[config.mk]
export PLATFORM = ihp-sg13g2
export DESIGN_NAME = register_file
export DESIGN_NICKNAME = d
export VERILOG_FILES = /design/src/rtl/minimicro_pkg.sv /design/src/rtl/regfile_read_port.sv /design/src/rtl/register_file.sv
export SDC_FILE = /design/constraint.sdc
export NUM_CORES = 1
export LEC_CHECK = 0
export BUFFER_PORTS_ARGS = -buffer_cell sg13g2_buf_1
export CORE_ASPECT_RATIO = 1.2
export CORE_MARGIN = 20
export CORE_UTILIZATION = 50
export CTS_BUF_LIST = sg13g2_buf_4
export DETAILED_ROUTE_END_ITERATION = 7
export GPL_TIMING_DRIVEN = 0
export HOLD_SLACK_MARGIN = 0.08
export PLACE_DENSITY = 0.78
export SYNTH_ARGS = -nofsm -noshare
export SYNTH_HDL_FRONTEND = slang
export SYNTH_SLANG_ARGS = --single-unit
[constraint.sdc]
create_clock -name clk -period 2.8 [get_ports clk]
set_input_delay 0.56 -clock clk [delete_from_list [all_inputs] [get_ports clk]]
set_output_delay 0.56 -clock clk [all_outputs]
set_load 0.02 [all_outputs]
[src/rtl/minimicro_pkg.sv]
// Shared MiniMicro core constants and the architectural word type.
// Register index width and the PC index are fixed by the ISA, not by a build option.
package minimicro_pkg;
   localparam int DATA_W    = 32;
   localparam int REG_IDX_W = 4;
   localparam int PC_IDX    = 15;

   typedef logic [DATA_W-1:0] word_t;
endpackage

[src/rtl/regfile_read_port.sv]
// One combinational read port: range check, PC redirect, and register select.
// Zero latency. There is no flow control, and the output always follows the inputs.
module regfile_read_port #(
   parameter int DATA_W = 32,
   parameter int ADDR_W = 9,
   parameter int NREGS  = 16,
   parameter int PC_IDX = 15
) (
   input  logic [ADDR_W-1:0]             addr_i,
   input  logic [DATA_W-1:0]             r15_i,
   input  logic [NREGS-1:0][DATA_W-1:0]  regs_i,
   output logic [DATA_W-1:0]             rd_o
);
   import minimicro_pkg::*;

   localparam logic [REG_IDX_W-1:0] PC_SEL = REG_IDX_W'(PC_IDX);

   logic                 addr_vld;
   logic [REG_IDX_W-1:0] idx;

   assign addr_vld = ((addr_i >> REG_IDX_W) == '0);
   assign idx      = addr_i[REG_IDX_W-1:0];

   always_comb begin
      rd_o = '0;
      if (addr_vld) begin
         if (idx == PC_SEL) rd_o = r15_i;
         else               rd_o = regs_i[idx];
      end
   end
endmodule

[src/rtl/register_file.sv]
// MiniMicro architectural register file: 15 stored words, index 15 reads the external PC+8.
// Two combinational reads and one write per clock. There is no flow control.
module register_file #(
   parameter int DATA_W = 32,
   parameter int ADDR_W = 9,
   parameter int NREGS  = 16,
   parameter int PC_IDX = 15
) (
   input  logic              clk,
   input  logic              rst,
   input  logic [ADDR_W-1:0] A1,
   input  logic [ADDR_W-1:0] A2,
   input  logic [ADDR_W-1:0] A3,
   input  logic [DATA_W-1:0] WD3,
   input  logic              WE3,
   input  logic [DATA_W-1:0] R15,
   output logic [DATA_W-1:0] RD1,
   output logic [DATA_W-1:0] RD2
);
   import minimicro_pkg::*;

   logic                            a3_vld;
   logic [REG_IDX_W-1:0]            a3_idx;
   logic [NREGS-1:0]                wr_en;
   logic [NREGS-1:0][DATA_W-1:0]    regs_view;

   assign a3_vld = ((A3 >> REG_IDX_W) == '0);
   assign a3_idx = A3[REG_IDX_W-1:0];

   for (genvar i = 0; i < NREGS; i++) begin : g_reg
      if (i != PC_IDX) begin : g_store
         logic [DATA_W-1:0] data_q;
         logic [DATA_W-1:0] data_d;

         assign wr_en[i] = WE3 && a3_vld && (a3_idx == REG_IDX_W'(i));
         assign data_d   = wr_en[i] ? WD3 : data_q;

         always_ff @(posedge clk or negedge rst) begin
            if (!rst) data_q <= '0;
            else      data_q <= data_d;
         end

         assign regs_view[i] = data_q;
      end else begin : g_pc
         // The PC slot has no storage. The read port redirects this index before the mux.
         assign wr_en[i]     = 1'b0;
         assign regs_view[i] = '0;
      end
   end

   regfile_read_port #(
      .DATA_W(DATA_W), .ADDR_W(ADDR_W), .NREGS(NREGS), .PC_IDX(PC_IDX)
   ) u_rd1 (
      .addr_i(A1), .r15_i(R15), .regs_i(regs_view), .rd_o(RD1)
   );

   regfile_read_port #(
      .DATA_W(DATA_W), .ADDR_W(ADDR_W), .NREGS(NREGS), .PC_IDX(PC_IDX)
   ) u_rd2 (
      .addr_i(A2), .r15_i(R15), .regs_i(regs_view), .rd_o(RD2)
   );
endmodule

# ---- Word-level counts from Yosys, hierarchy flattened
# Cells that the tools add are included.
dict set report totals {
  reg_bits 480
  latchBits 0
  mem_bits_rw 0
  mem_bits_ro 0
  inputBits 94
  memories 0
}
dict set report classes {
  addsub 0
  n_mul 0
  div_mod_pow 0
  order_cmp 2
  eq_ne 16
  shift 0
  mux 8
  bitwise_logic 0
  n_reduce_logical 20
}
# cell n
set ops {}
lappend ops {{$bmux 32 s4} 2}
lappend ops {{$mux 32} 6}
lappend ops {{$eq 4x4->1 const B} 9}
lappend ops {{$logic_not 9->1} 3}
lappend ops {{$eq 4x3->1 const B} 4}
lappend ops {{$logic_and 1x1->1} 16}
lappend ops {{$lt 4x5->1 const B} 2}
lappend ops {{$eq 4x2->1 const B} 2}
lappend ops {{$eq 4x1->1 const B} 1}
lappend ops {{$logic_not 4->1} 1}

# ---- Longest topological paths before layout
# Gate-level depths: netlist of the first run.
dict set report logic_depth {
  ltp_word 4
  depth_mapped 8
  ltp_nobuf 5
}

# ---- Modules after synthesis
# Synthesis of the first run repeated with hierarchy kept, for this count alone.
dict set report unflattened {
  hier_cells 1847
  hier_area_um2 49088.3
}
# module instances cells_each area_each_um2
set by_module_without_submodules {}
lappend by_module_without_submodules {register_file 1 1111 33686.2}
lappend by_module_without_submodules {{regfile_read_port at u_rd1} 1 368 7799.0}
lappend by_module_without_submodules {{regfile_read_port at u_rd2} 1 368 7603.1}

# ---- Least setup slack after synthesis of the first run
# Ideal clock, no wire load.
dict set report synth_path {
  path_kind {input to output}
  start {input A2[0]}
  end {output RD2[11]}
  t_arrival_ns 1.500
  t_required_ns 2.240
  path_slack_ns 0.740
  path_stages 6
  path_buffers 3
  cell_sequence {buf_2 > buf_4 > buf_2 > mux4_1 > a21oi_1 > o21ai_1}
}
dict set report synth_between {
  elab_chain_cells 4
  elab_cells_between_ends 5
  cone_classes {1 x eq/ne; 4 x mux}
}
# element line_no
set synth_lines {}
lappend synth_lines {{start, declared} register_file.sv:12} ;# input logic [ADDR_W-1:0] A2,
lappend synth_lines {{$bmux 32 s4} regfile_read_port.sv:28} ;# else rd_o = regs_i[idx];
lappend synth_lines {{$mux 32 (implied by the code)} regfile_read_port.sv:28}
lappend synth_lines {{$mux 32 *} regfile_read_port.sv:27} ;# if (idx == PC_SEL) rd_o = r15_i;
lappend synth_lines {{$mux 32 *} regfile_read_port.sv:26} ;# if (addr_vld) begin
lappend synth_lines {{end, declared} register_file.sv:18} ;# output logic [DATA_W-1:0] RD2
# Mark *: on every way between the ends. The rest lies on a longest branch, timed or not. The select of a mux whose other input is x is not followed.

# ---- Worst setup path after layout of the first run
dict set report layout_path {
  start {input A1[8]}
  end {output RD1[0]}
}
dict set report layout_between {
  elab_chain_cells 2
}
# element line_no
set layout_lines {}
lappend layout_lines {{start, declared} register_file.sv:11} ;# input logic [ADDR_W-1:0] A1,
lappend layout_lines {{$logic_not 9->1} regfile_read_port.sv:21} ;# assign addr_vld = ((addr_i >> REG_IDX_W) == '0);
lappend layout_lines {{$mux 32} regfile_read_port.sv:26}
lappend layout_lines {{end, declared} register_file.sv:17} ;# output logic [DATA_W-1:0] RD1,
# Every way passes these cells.

==> flow_summary_export.csv, run 1 <==
group,metric,value,unit
floorplan,rows,89,
place,io_buffers,117,
finish,nets,2373,
place,dp.cells,2178,
sta,setup_viol,0,
finish,stdcell_count,2349,
drt,wirelength_metal2,61800,um
cts,cts_tree,"built",
hold_path,hold_path.class,"input pin to register",
floorplan,dieArea,0.124,mm^2
worst_setup_path,path_depth,10,
cts,path_clk_slew,0.06,ns
worst_setup_path,critPathLaunch,"A1[8]",
synth,yosysSeqAreaShare,0.485,
drt,wl_per_cell,56.4,um
finish,regMostFlops,"g.g_store.data_q",
worst_setup_path,arrival,2.24,ns
finish,largestRegisters,"g.g_store.data_q: 480 flops",
sta,clock_skew,0,ns
place,gp_congestion,0.537,
floorplan,fp.coreArea,0.0954,mm^2
power_and_ir_drop,p_leak,3.00,uW
drt,metal3_length,60500,um
finish,final_cell_mix,"mux2_1 (539), dfrbpq_1 (480), buf_1 (405), mux4_1 (251), buf_4 (170)",
worst_setup_path,endpoint,"RD1[0]",
cts,htree_levels,4,
power_and_ir_drop,comb_power_share,0.088,
synth,ys_warn_count,1,
worst_setup_path,path_delay_family,"buffers and inverters",
sta,finalCritPeriodShare,0.999,
synth,ys_types,24,
worst_setup_path,cpPeakStageDelay,0.27,ns
finish,drive_gt1_frac,0.135,
cts,cts_buffer_depth,3,
synth,ys_seq_elements,480,
power_and_ir_drop,p_int,11700,uW
sta,drv_slew,0,
floorplan,n_tap_cell,0,
floorplan,die_h,381,um
finish,largest_reg_flops,480,
synth,postSynthCellCount,1814,
cts,clk_latency,0.48,ns
drt,drc,0,
finish,fillers,4671,
grt,grt_pass1_wl,183000,um
worst_setup_path,path_buf_inv,7,
worst_setup_path,crit_path_end_kind,"output port",
finish,final_area,0.0533,mm^2
worst_setup_path,timing_worst_setup_path_type,"input pin to output port",
run_status,status,"finished, violations left",
grt,antenna_found_initial,1,
power_and_ir_drop,power-per-cell-area,266,mW/mm^2
finish,syn2layout_area_growth,10.1,%
floorplan,ios,158,
grt,gr-usage-all-layers,0.137,
sta,rsz0062_at_grt,"false",
worst_setup_path,crit_path_start_kind,"input pin",
sta,hold_viol,0,
power_and_ir_drop,p_seq_frac,0.675,
worst_setup_path,worstPathCellList,"buf_1 > or2_1 > or4_1 > buf_2 > buf_2 > buf_4 > buf_1 > buf_4 > o21ai_1 > buf_1",
cts,cts_setup_buffers,0,
worst_setup_path,r2r-end,"g_reg[5].g_store.data_q[3]$_DFFE_PN0P_",
cts,hold_buffers,0,
floorplan,initial_utilization,0.508,
sta,drv_fanout,1,
worst_setup_path,r2r_cells,1,
synth,syn-mean-instance-area,26.7,um^2
sta,fin_crit,2.80,ns
worst_setup_path,reg2reg_slack,2.33,ns
drt,ant_nets,0,
drt,vias,19200,
grt,grt_overflow,0,
place,postPlaceCellArea,0.0511,mm^2
finish,n_antenna_cell,0,
finish,mostFrequentLayoutCell,"mux2_1",
drt,dr.pass1.iters,5,
cts,root_buffer,"buf_4",
drt,wl_metal4,9350,um
synth,syn_area,0.0485,mm^2
drt,avgViaCountPerCell,8.17,
worst_setup_path,cp.required,2.24,ns
worst_setup_path,crit_path_max_fanout,8,
grt,grt_max_degree,17,
worst_setup_path,cp_common_cell,"buf_1",
worst_setup_path,rr_startpoint,"g_reg[5].g_store.data_q[3]$_DFFE_PN0P_",
flow_run,maxCapViolCount,0,
power_and_ir_drop,clock_power_share,0.238,
sta,worst_pin_slew,0.629,ns
worst_setup_path,crit_path_top_delay_cell,"o21ai_1",
drt,initialDrtViolationCount,1495,
place,dp_hpwl,102000,um
power_and_ir_drop,peakVddDrop,6570,uV
power_and_ir_drop,swShare,0.176,
cts,cts_sinks,480,
synth,syn-num-nets,1908,
power_and_ir_drop,p_switching,2500,uW
drt,wirelength,132000,um
run_status,violations,"fanout limit",
sta,timing.fmax,0.358,GHz
floorplan,dieWidth,324,um
cts,cts_buffers,99,
sta,slew_headroom,0.749,
grt,first_global_vias,19300,
-- Yosys cell counts, drive strengths merged --
master  number  area [um^2]
a21oi       69          626
a221oi       5         72.6
and3         5         63.5
buf        226         2780
dfrbpq     480        23500
inv          3         16.3
mux2       539         9780
mux4       251         9560
nand2       72          523
nand2b      10         90.7
nand3        3         27.2
nand3b       1         12.7
nor2         2         14.5
nor2b       64          581
nor3         4         65.3
nor4         3         43.5
o21ai       74          671
or2          2         18.1
or4          1         14.5
-- worst min path at each step --
stage	slack, ns	end	from	cells after the start
after floorplan	0.31	g_reg[1].g_store.data_q[30]$_DFFE_PN0P_	g_reg[1].g_store.data_q[30]$_DFFE_PN0P_	1
final	0.33	g_reg[5].g_store.data_q[4]$_DFFE_PN0P_	WD3[4]	2
after CTS	0.30	g_reg[13].g_store.data_q[9]$_DFFE_PN0P_	WD3[9]	2
after global routing	0.28	g_reg[8].g_store.data_q[11]$_DFFE_PN0P_	WD3[11]	2
after detailed placement	0.32	g_reg[3].g_store.data_q[12]$_DFFE_PN0P_	g_reg[3].g_store.data_q[12]$_DFFE_PN0P_	1
after global placement	0.32	g_reg[9].g_store.data_q[9]$_DFFE_PN0P_	g_reg[9].g_store.data_q[9]$_DFFE_PN0P_	1
-- repair_timing --
item / 4_1_cts / 5_1_grt
pin swaps: 3 / 5
resized for setup: 53 / 29
endpoints found under the setup margin: 59 / 29
-- layout make-up --
class	count	area (um^2)	area share
Clock inverter	58	347	0.00650
Multi-Input combinational cell	1105	22200	0.416
Timing Repair Buffer	364	2870	0.0538
Sequential cell	480	23500	0.441
Buffer	226	2790	0.0523
Inverter	3	16.3	0.000306
Clock buffer	113	1640	0.0307
-- stage by stage --
stage	setup WS, ns	util	hold slack (ns)	total power, uW	TNS (ns)
after global placement	-9.17	0.517	0.318	11100	-4269.69
after global routing	0.0111	0.559	0.283	14400	0
after floorplan	0.740	-	0.307	10500	0
after CTS	0.00855	0.558	0.304	14100	0
final	0.00348	0.559	0.329	14200	0
after detailed placement	-0.605	0.536	0.322	10900	-18.05
-- kinds of logic after synthesis --
group	after synthesis	share of synthesized area
and+or+nand+nor	167	0.0300
buffers and inverters	229	0.0576
DFF	480	0.485
muxes	790	0.399
AOI/OAI and AO/OA	148	0.0283
-- power by group through the flow --
stage	registers, uW	clock network [uW]	logic, uW
final	9570	3370	1240
after global routing	9570	3570	1290
after floorplan	9670	0	788
after CTS	9570	3290	1230
after detailed placement	9700	0	1220
after global placement	10000	0	1100
-- per-layer routing --
metal / vias up / share of wire / track usage
Metal1: 8530 / - / -
Metal2: 9601 / 0.47 / 0.325
Metal3: 1012 / 0.46 / 0.221
Metal4: 60 / 0.071 / 0.0140
Metal5: - / 0.0056 / 0.000959
Note: power is estimated with default switching activity, not from simulation.
==> run 2: changes to the inputs <==
--- a/config.mk
+++ b/config.mk
@@ -14,5 +14,5 @@
 export GPL_TIMING_DRIVEN = 0
 export HOLD_SLACK_MARGIN = 0.08
-export PLACE_DENSITY = 0.78
+export PLACE_DENSITY_LB_ADDON = 0.08
 export SYNTH_ARGS = -nofsm -noshare
 export SYNTH_HDL_FRONTEND = slang
==> constraint.sdc (replaced) <==
create_clock -name clk -period 2.8 [get_ports clk]
set_input_delay 0.56 -clock clk [delete_from_list [all_inputs] [get_ports clk]]
set_output_delay 0.56 -clock clk [all_outputs]
set_load 0.01 [all_outputs]
==> flow_summary_export.csv, run 2 (synthesis gave the netlist of run 1 again) <==
group,metric,value,unit
run_status,status,"finished, violations left",
run_status,violations,"fanout limit",
hold_path,hold_path.class,"input pin to register",
worst_setup_path,cpPeakStageDelay,0.25,ns
finish,largestRegisters,"g.g_store.data_q: 480 flops",
cts,path_clk_slew,0.05,ns
worst_setup_path,crit_path_start_kind,"input pin",
worst_setup_path,crit_path_top_delay_cell,"buf_2",
place,dp.cells,2178,
sta,clock_skew,0,ns
worst_setup_path,timing_worst_setup_path_type,"input pin to output port",
worst_setup_path,path_delay_family,"buffers and inverters",
drt,dr.pass1.iters,7,
cts,cts_tree,"built",
flow_run,maxCapViolCount,0,
worst_setup_path,path_buf_inv,6,
sta,drv_fanout,1,
finish,stdcell_count,2332,
cts,htree_levels,4,
drt,avgViaCountPerCell,7.93,
grt,grt_overflow,0,
floorplan,fp.coreArea,0.0954,mm^2
sta,fin_ws,0.0653,ns
sta,finalCritPeriodShare,0.977,
floorplan,die_h,381,um
sta,hold_viol,0,
floorplan,dieWidth,324,um
place,gp_congestion,0.534,
finish,n_antenna_cell,0,
worst_setup_path,cp.required,2.24,ns
floorplan,dieArea,0.124,mm^2
worst_setup_path,crit_path_end_kind,"output port",
cts,root_buffer,"buf_4",
power_and_ir_drop,power-per-cell-area,266,mW/mm^2
drt,initialDrtViolationCount,1448,
drt,wl_per_cell,59.3,um
sta,worst_pin_slew,0.637,ns
cts,hold_buffers,0,
finish,syn2layout_area_growth,9.78,%
grt,first_global_vias,19000,
worst_setup_path,worstPathCellList,"buf_2 > buf_2 > buf_2 > buf_1 > buf_4 > mux4_1 > a21oi_1 > o21ai_1 > buf_1",
floorplan,ios,158,
sta,timing.fmax,0.366,GHz
worst_setup_path,cp_common_cell,"buf_2",
floorplan,initial_utilization,0.508,
drt,vias,18500,
sta,slew_headroom,0.746,
cts,cts_setup_buffers,0,
power_and_ir_drop,peakVddDrop,5440,uV
finish,regMostFlops,"g.g_store.data_q",
finish,drive_gt1_frac,0.132,
floorplan,rows,89,
grt,grt_pass1_wl,188000,um
power_and_ir_drop,p_leak,2.99,uW
finish,mostFrequentLayoutCell,"mux2_1",
drt,drc,0,
finish,final_cell_mix,"mux2_1 (539), dfrbpq_1 (480), buf_1 (410), mux4_1 (251), buf_4 (167)",
sta,drv_slew,0,
place,io_buffers,117,
grt,gr-usage-all-layers,0.144,
cts,cts_sinks,480,
sta,fin_crit,2.73,ns
cts,cts_buffers,101,
sta,rsz0062_at_grt,"false",
sta,setup_viol,0,
grt,grt_max_degree,17,
finish,largest_reg_flops,480,
worst_setup_path,arrival,2.17,ns
grt,antenna_found_initial,1,
finish,nets,2375,
cts,cts_buffer_depth,3,
place,dp_slack,-0.637,ns
drt,wirelength,138000,um
cts,clk_latency,0.50,ns
floorplan,n_tap_cell,0,
drt,ant_nets,0,
place,dp_hpwl,106000,um
worst_setup_path,crit_path_max_fanout,8,
[run 2: changes by cell type in the layout (fill, tap and decap cells not counted), sizes merged]
cell,previous run,this run
inv,61,44
[run 2: path summary, 6_finish.rpt]
kind	startpoint	to	slack, ns	cells after the start
min in group asynchronous	rst	g_reg[9].g_store.data_q[12]$_DFFE_PN0P_	0.74	3
setup reg to reg	g_reg[1].g_store.data_q[2]$_DFFE_PN0P_	g_reg[1].g_store.data_q[2]$_DFFE_PN0P_	2.34	1
max in group asynchronous	rst	g_reg[3].g_store.data_q[5]$_DFFE_PN0P_	1.04	6
hold reg to reg	g_reg[12].g_store.data_q[23]$_DFFE_PN0P_	g_reg[12].g_store.data_q[23]$_DFFE_PN0P_	0.33	1
hold / removal	WD3[19]	g_reg[5].g_store.data_q[19]$_DFFE_PN0P_	0.32	2
setup / recovery	A2[1]	RD2[24]	0.07	9
[run 2: per-layer routing]
metal   routed length, um  global-route usage
Metal5                444             0.00156
Metal4               5780             0.00484
Metal3              63200               0.232
Metal2              68800               0.350
[run 2: what timing repair did]
| item | in CTS | in global routing |
|---|---|---|
| gates cloned | 0 | 0 |
| pin swaps | 2 | 1 |
| resized for setup | 50 | 24 |
| endpoints found under the setup margin | 57 | 20 |
[run 2: layout make-up]
cell class              instances  area, um^2
clock buffers                 113        1640
flip-flops and latches        480       23500
fillers                      4738       42200
plain buffers                 226        2790
inverters                       3        16.3
clock inverters                41         240
repair buffers                364        2850
multi-input cells            1105       22200
[run 2: through the flow]
step	util	setup TNS [ns]	hold WS (ns)	area [um^2]	total power [uW]
after floorplan	-	0	0.307	48500	10500
after global placement	0.517	-4509.45	0.319	49300	11200
after detailed placement	0.536	-17.81	0.322	51100	10900
after CTS	0.557	0	0.284	53100	14100
after global routing	0.558	0	0.253	53200	14400
final	0.558	0	0.323	53200	14200
[run 2: where the power goes]
group / internal [uW] / switching [uW]
clock network: 1530 / 1810
registers: 9480 / 90.9
logic: 660 / 596
==> run 3: changes to the inputs <==
CELL_PAD_IN_SITES_DETAIL_PLACEMENT = 1   (was unset)
CELL_PAD_IN_SITES_GLOBAL_PLACEMENT = 1   (was unset)
==> flow_summary_export.csv, run 3 (synthesis gave the netlist of run 1 again) <==
group,metric,value,unit
finish,nets,2374,
drt,ant_nets,0,
finish,fillers,5370,
sta,setup_viol,0,
finish,regMostFlops,"g.g_store.data_q",
drt,initialDrtViolationCount,1330,
grt,grt_busiest_layer,"Metal2",
finish,multi_input_area,0.0222,mm^2
drt,avgViaCountPerCell,8.03,
worst_setup_path,rr_startpoint,"g_reg[5].g_store.data_q[4]$_DFFE_PN0P_",
cts,clk_latency,0.52,ns
finish,n_antenna_cell,0,
worst_setup_path,critPathLaunch,"A2[2]",
sta,slew_headroom,0.740,
cts,htree_levels,4,
worst_setup_path,crit_path_end_kind,"output port",
worst_setup_path,path_delay_family,"buffers and inverters",
worst_setup_path,worstPathCellList,"buf_2 > buf_4 > buf_4 > buf_2 > buf_8 > buf_2 > buf_4 > a21oi_1 > o21ai_1 > buf_1",
finish,syn2layout_area_growth,9.80,%
finish,final_area,0.0532,mm^2
power_and_ir_drop,power-per-cell-area,266,mW/mm^2
worst_setup_path,crit_path_start_kind,"input pin",
worst_setup_path,r2r-end,"g_reg[5].g_store.data_q[4]$_DFFE_PN0P_",
floorplan,initial_utilization,0.508,
worst_setup_path,r2r_cells,1,
worst_setup_path,path_buf_inv,8,
floorplan,n_tap_cell,0,
cts,root_buffer,"buf_4",
finish,largestRegisters,"g.g_store.data_q: 480 flops",
finish,largest_reg_flops,480,
finish,mostFrequentLayoutCell,"mux2_1",
worst_setup_path,endpoint,"RD2[12]",
sta,drv_slew,0,
run_status,status,"finished, violations left",
cts,cts_buffer_depth,3,
worst_setup_path,arrival,2.20,ns
cts,cts_sinks,480,
finish,regArea,0.0235,mm^2
grt,grt_overflow,0,
drt,vias,18700,
worst_setup_path,path_depth,10,
worst_setup_path,crit_path_max_fanout,8,
floorplan,die_h,381,um
sta,rsz0062_at_grt,"false",
worst_setup_path,reg2reg_slack,2.34,ns
power_and_ir_drop,p_total,14200,uW
floorplan,rows,89,
sta,hold_viol,0,
worst_setup_path,cpPeakStageDelay,0.28,ns
worst_setup_path,crit_path_top_delay_cell,"o21ai_1",
sta,worst_pin_slew,0.652,ns
cts,hold_buffers,0,
cts,cts_buffers,100,
grt,antenna_found_initial,1,
drt,wl_per_cell,61.1,um
floorplan,fp.coreArea,0.0954,mm^2
cts,cts_setup_buffers,0,
finish,drive_gt1_frac,0.136,
drt,dr.pass1.iters,4,
flow_run,maxCapViolCount,0,
place,postPlaceCellArea,0.0511,mm^2
floorplan,dieWidth,324,um
sta,clock_skew,0,ns
worst_setup_path,cp.required,2.24,ns
hold_path,hold_path.class,"input pin to register",
grt,grt_pass1_wl,193000,um
cts,path_clk_slew,0.05,ns
grt,first_global_vias,19400,
cts,cts_tree,"built",
finish,final_cell_mix,"mux2_1 (539), dfrbpq_1 (480), buf_1 (402), mux4_1 (251), buf_4 (167)",
grt,metal2_usage,0.365,
run_status,violations,"fanout limit",
worst_setup_path,timing_worst_setup_path_type,"input pin to output port",
place,dp_hpwl,110000,um
grt,gr-usage-all-layers,0.148,
drt,wirelength,142000,um
sta,finalCritPeriodShare,0.984,
sta,timing.fmax,0.363,GHz
power_and_ir_drop,peakVddDrop,3060,uV
grt,gr-usage-metal4,0.00766,
power_and_ir_drop,p_leak,2.80,uW
floorplan,dieArea,0.124,mm^2
place,io_buffers,117,
sta,drv_fanout,1,
floorplan,ios,158,
grt,grtUsagemetal3,0.235,
sta,fin_crit,2.76,ns
place,gp_congestion,0.531,
grt,grt_max_degree,17,
drt,drc,0,
## run 3: area by class of cell
cell class | count | area share
clock buffers | 113 | 0.0308
plain buffers | 226 | 0.0525
flip-flops and latches | 480 | 0.442
repair buffers | 364 | 0.0540
inverters | 3 | 0.000307
multi-input cells | 1105 | 0.416
clock inverters | 37 | 0.00419
## run 3: where the power goes
group	switching, uW	total [uW]	internal, uW
Sequential	92.2	9570	9480
Clock	1800	3330	1520
Combinational	610	1270	661
## run 3: metrics by stage
step                worst slack, ns  utilization  setup TNS, ns  hold slack [ns]  cells
finish                       0.0448        0.558              0            0.297   2328
global route                0.00264        0.558              0            0.249   2328
CTS                        0.000256        0.557              0            0.279   2328
detailed placement           -0.770        0.536         -21.42            0.322   2178
global placement              -9.58        0.517       -4435.69            0.318   1931
floorplan                     0.785            -              0            0.307   1814
## run 3: repair_timing
action                                  in CTS  in global routing
gates resized for setup                     51                 33
hold endpoints to repair                     0                  0
cloned                                       0                  0
pin swaps                                    2                  2
endpoints found under the setup margin      59                 34
## run 3: worst min-delay path by stage
stage,startpoint,end,depth (start not counted)
2_1_floorplan,g_reg[1].g_store.data_q[30]$_DFFE_PN0P_,g_reg[1].g_store.data_q[30]$_DFFE_PN0P_,1
3_3_place_gp,g_reg[2].g_store.data_q[7]$_DFFE_PN0P_,g_reg[2].g_store.data_q[7]$_DFFE_PN0P_,1
3_5_place_dp,g_reg[13].g_store.data_q[21]$_DFFE_PN0P_,g_reg[13].g_store.data_q[21]$_DFFE_PN0P_,1
4_1_cts,WD3[19],g_reg[5].g_store.data_q[19]$_DFFE_PN0P_,2
5_1_grt,WD3[18],g_reg[6].g_store.data_q[18]$_DFFE_PN0P_,2
6_report,WD3[19],g_reg[5].g_store.data_q[19]$_DFFE_PN0P_,2
## run 3: routing by layer
metal	share of wire	wire length, um
Metal2	0.50	71500
Metal3	0.45	63900
Metal4	0.047	6690
Metal5	0.0011	150
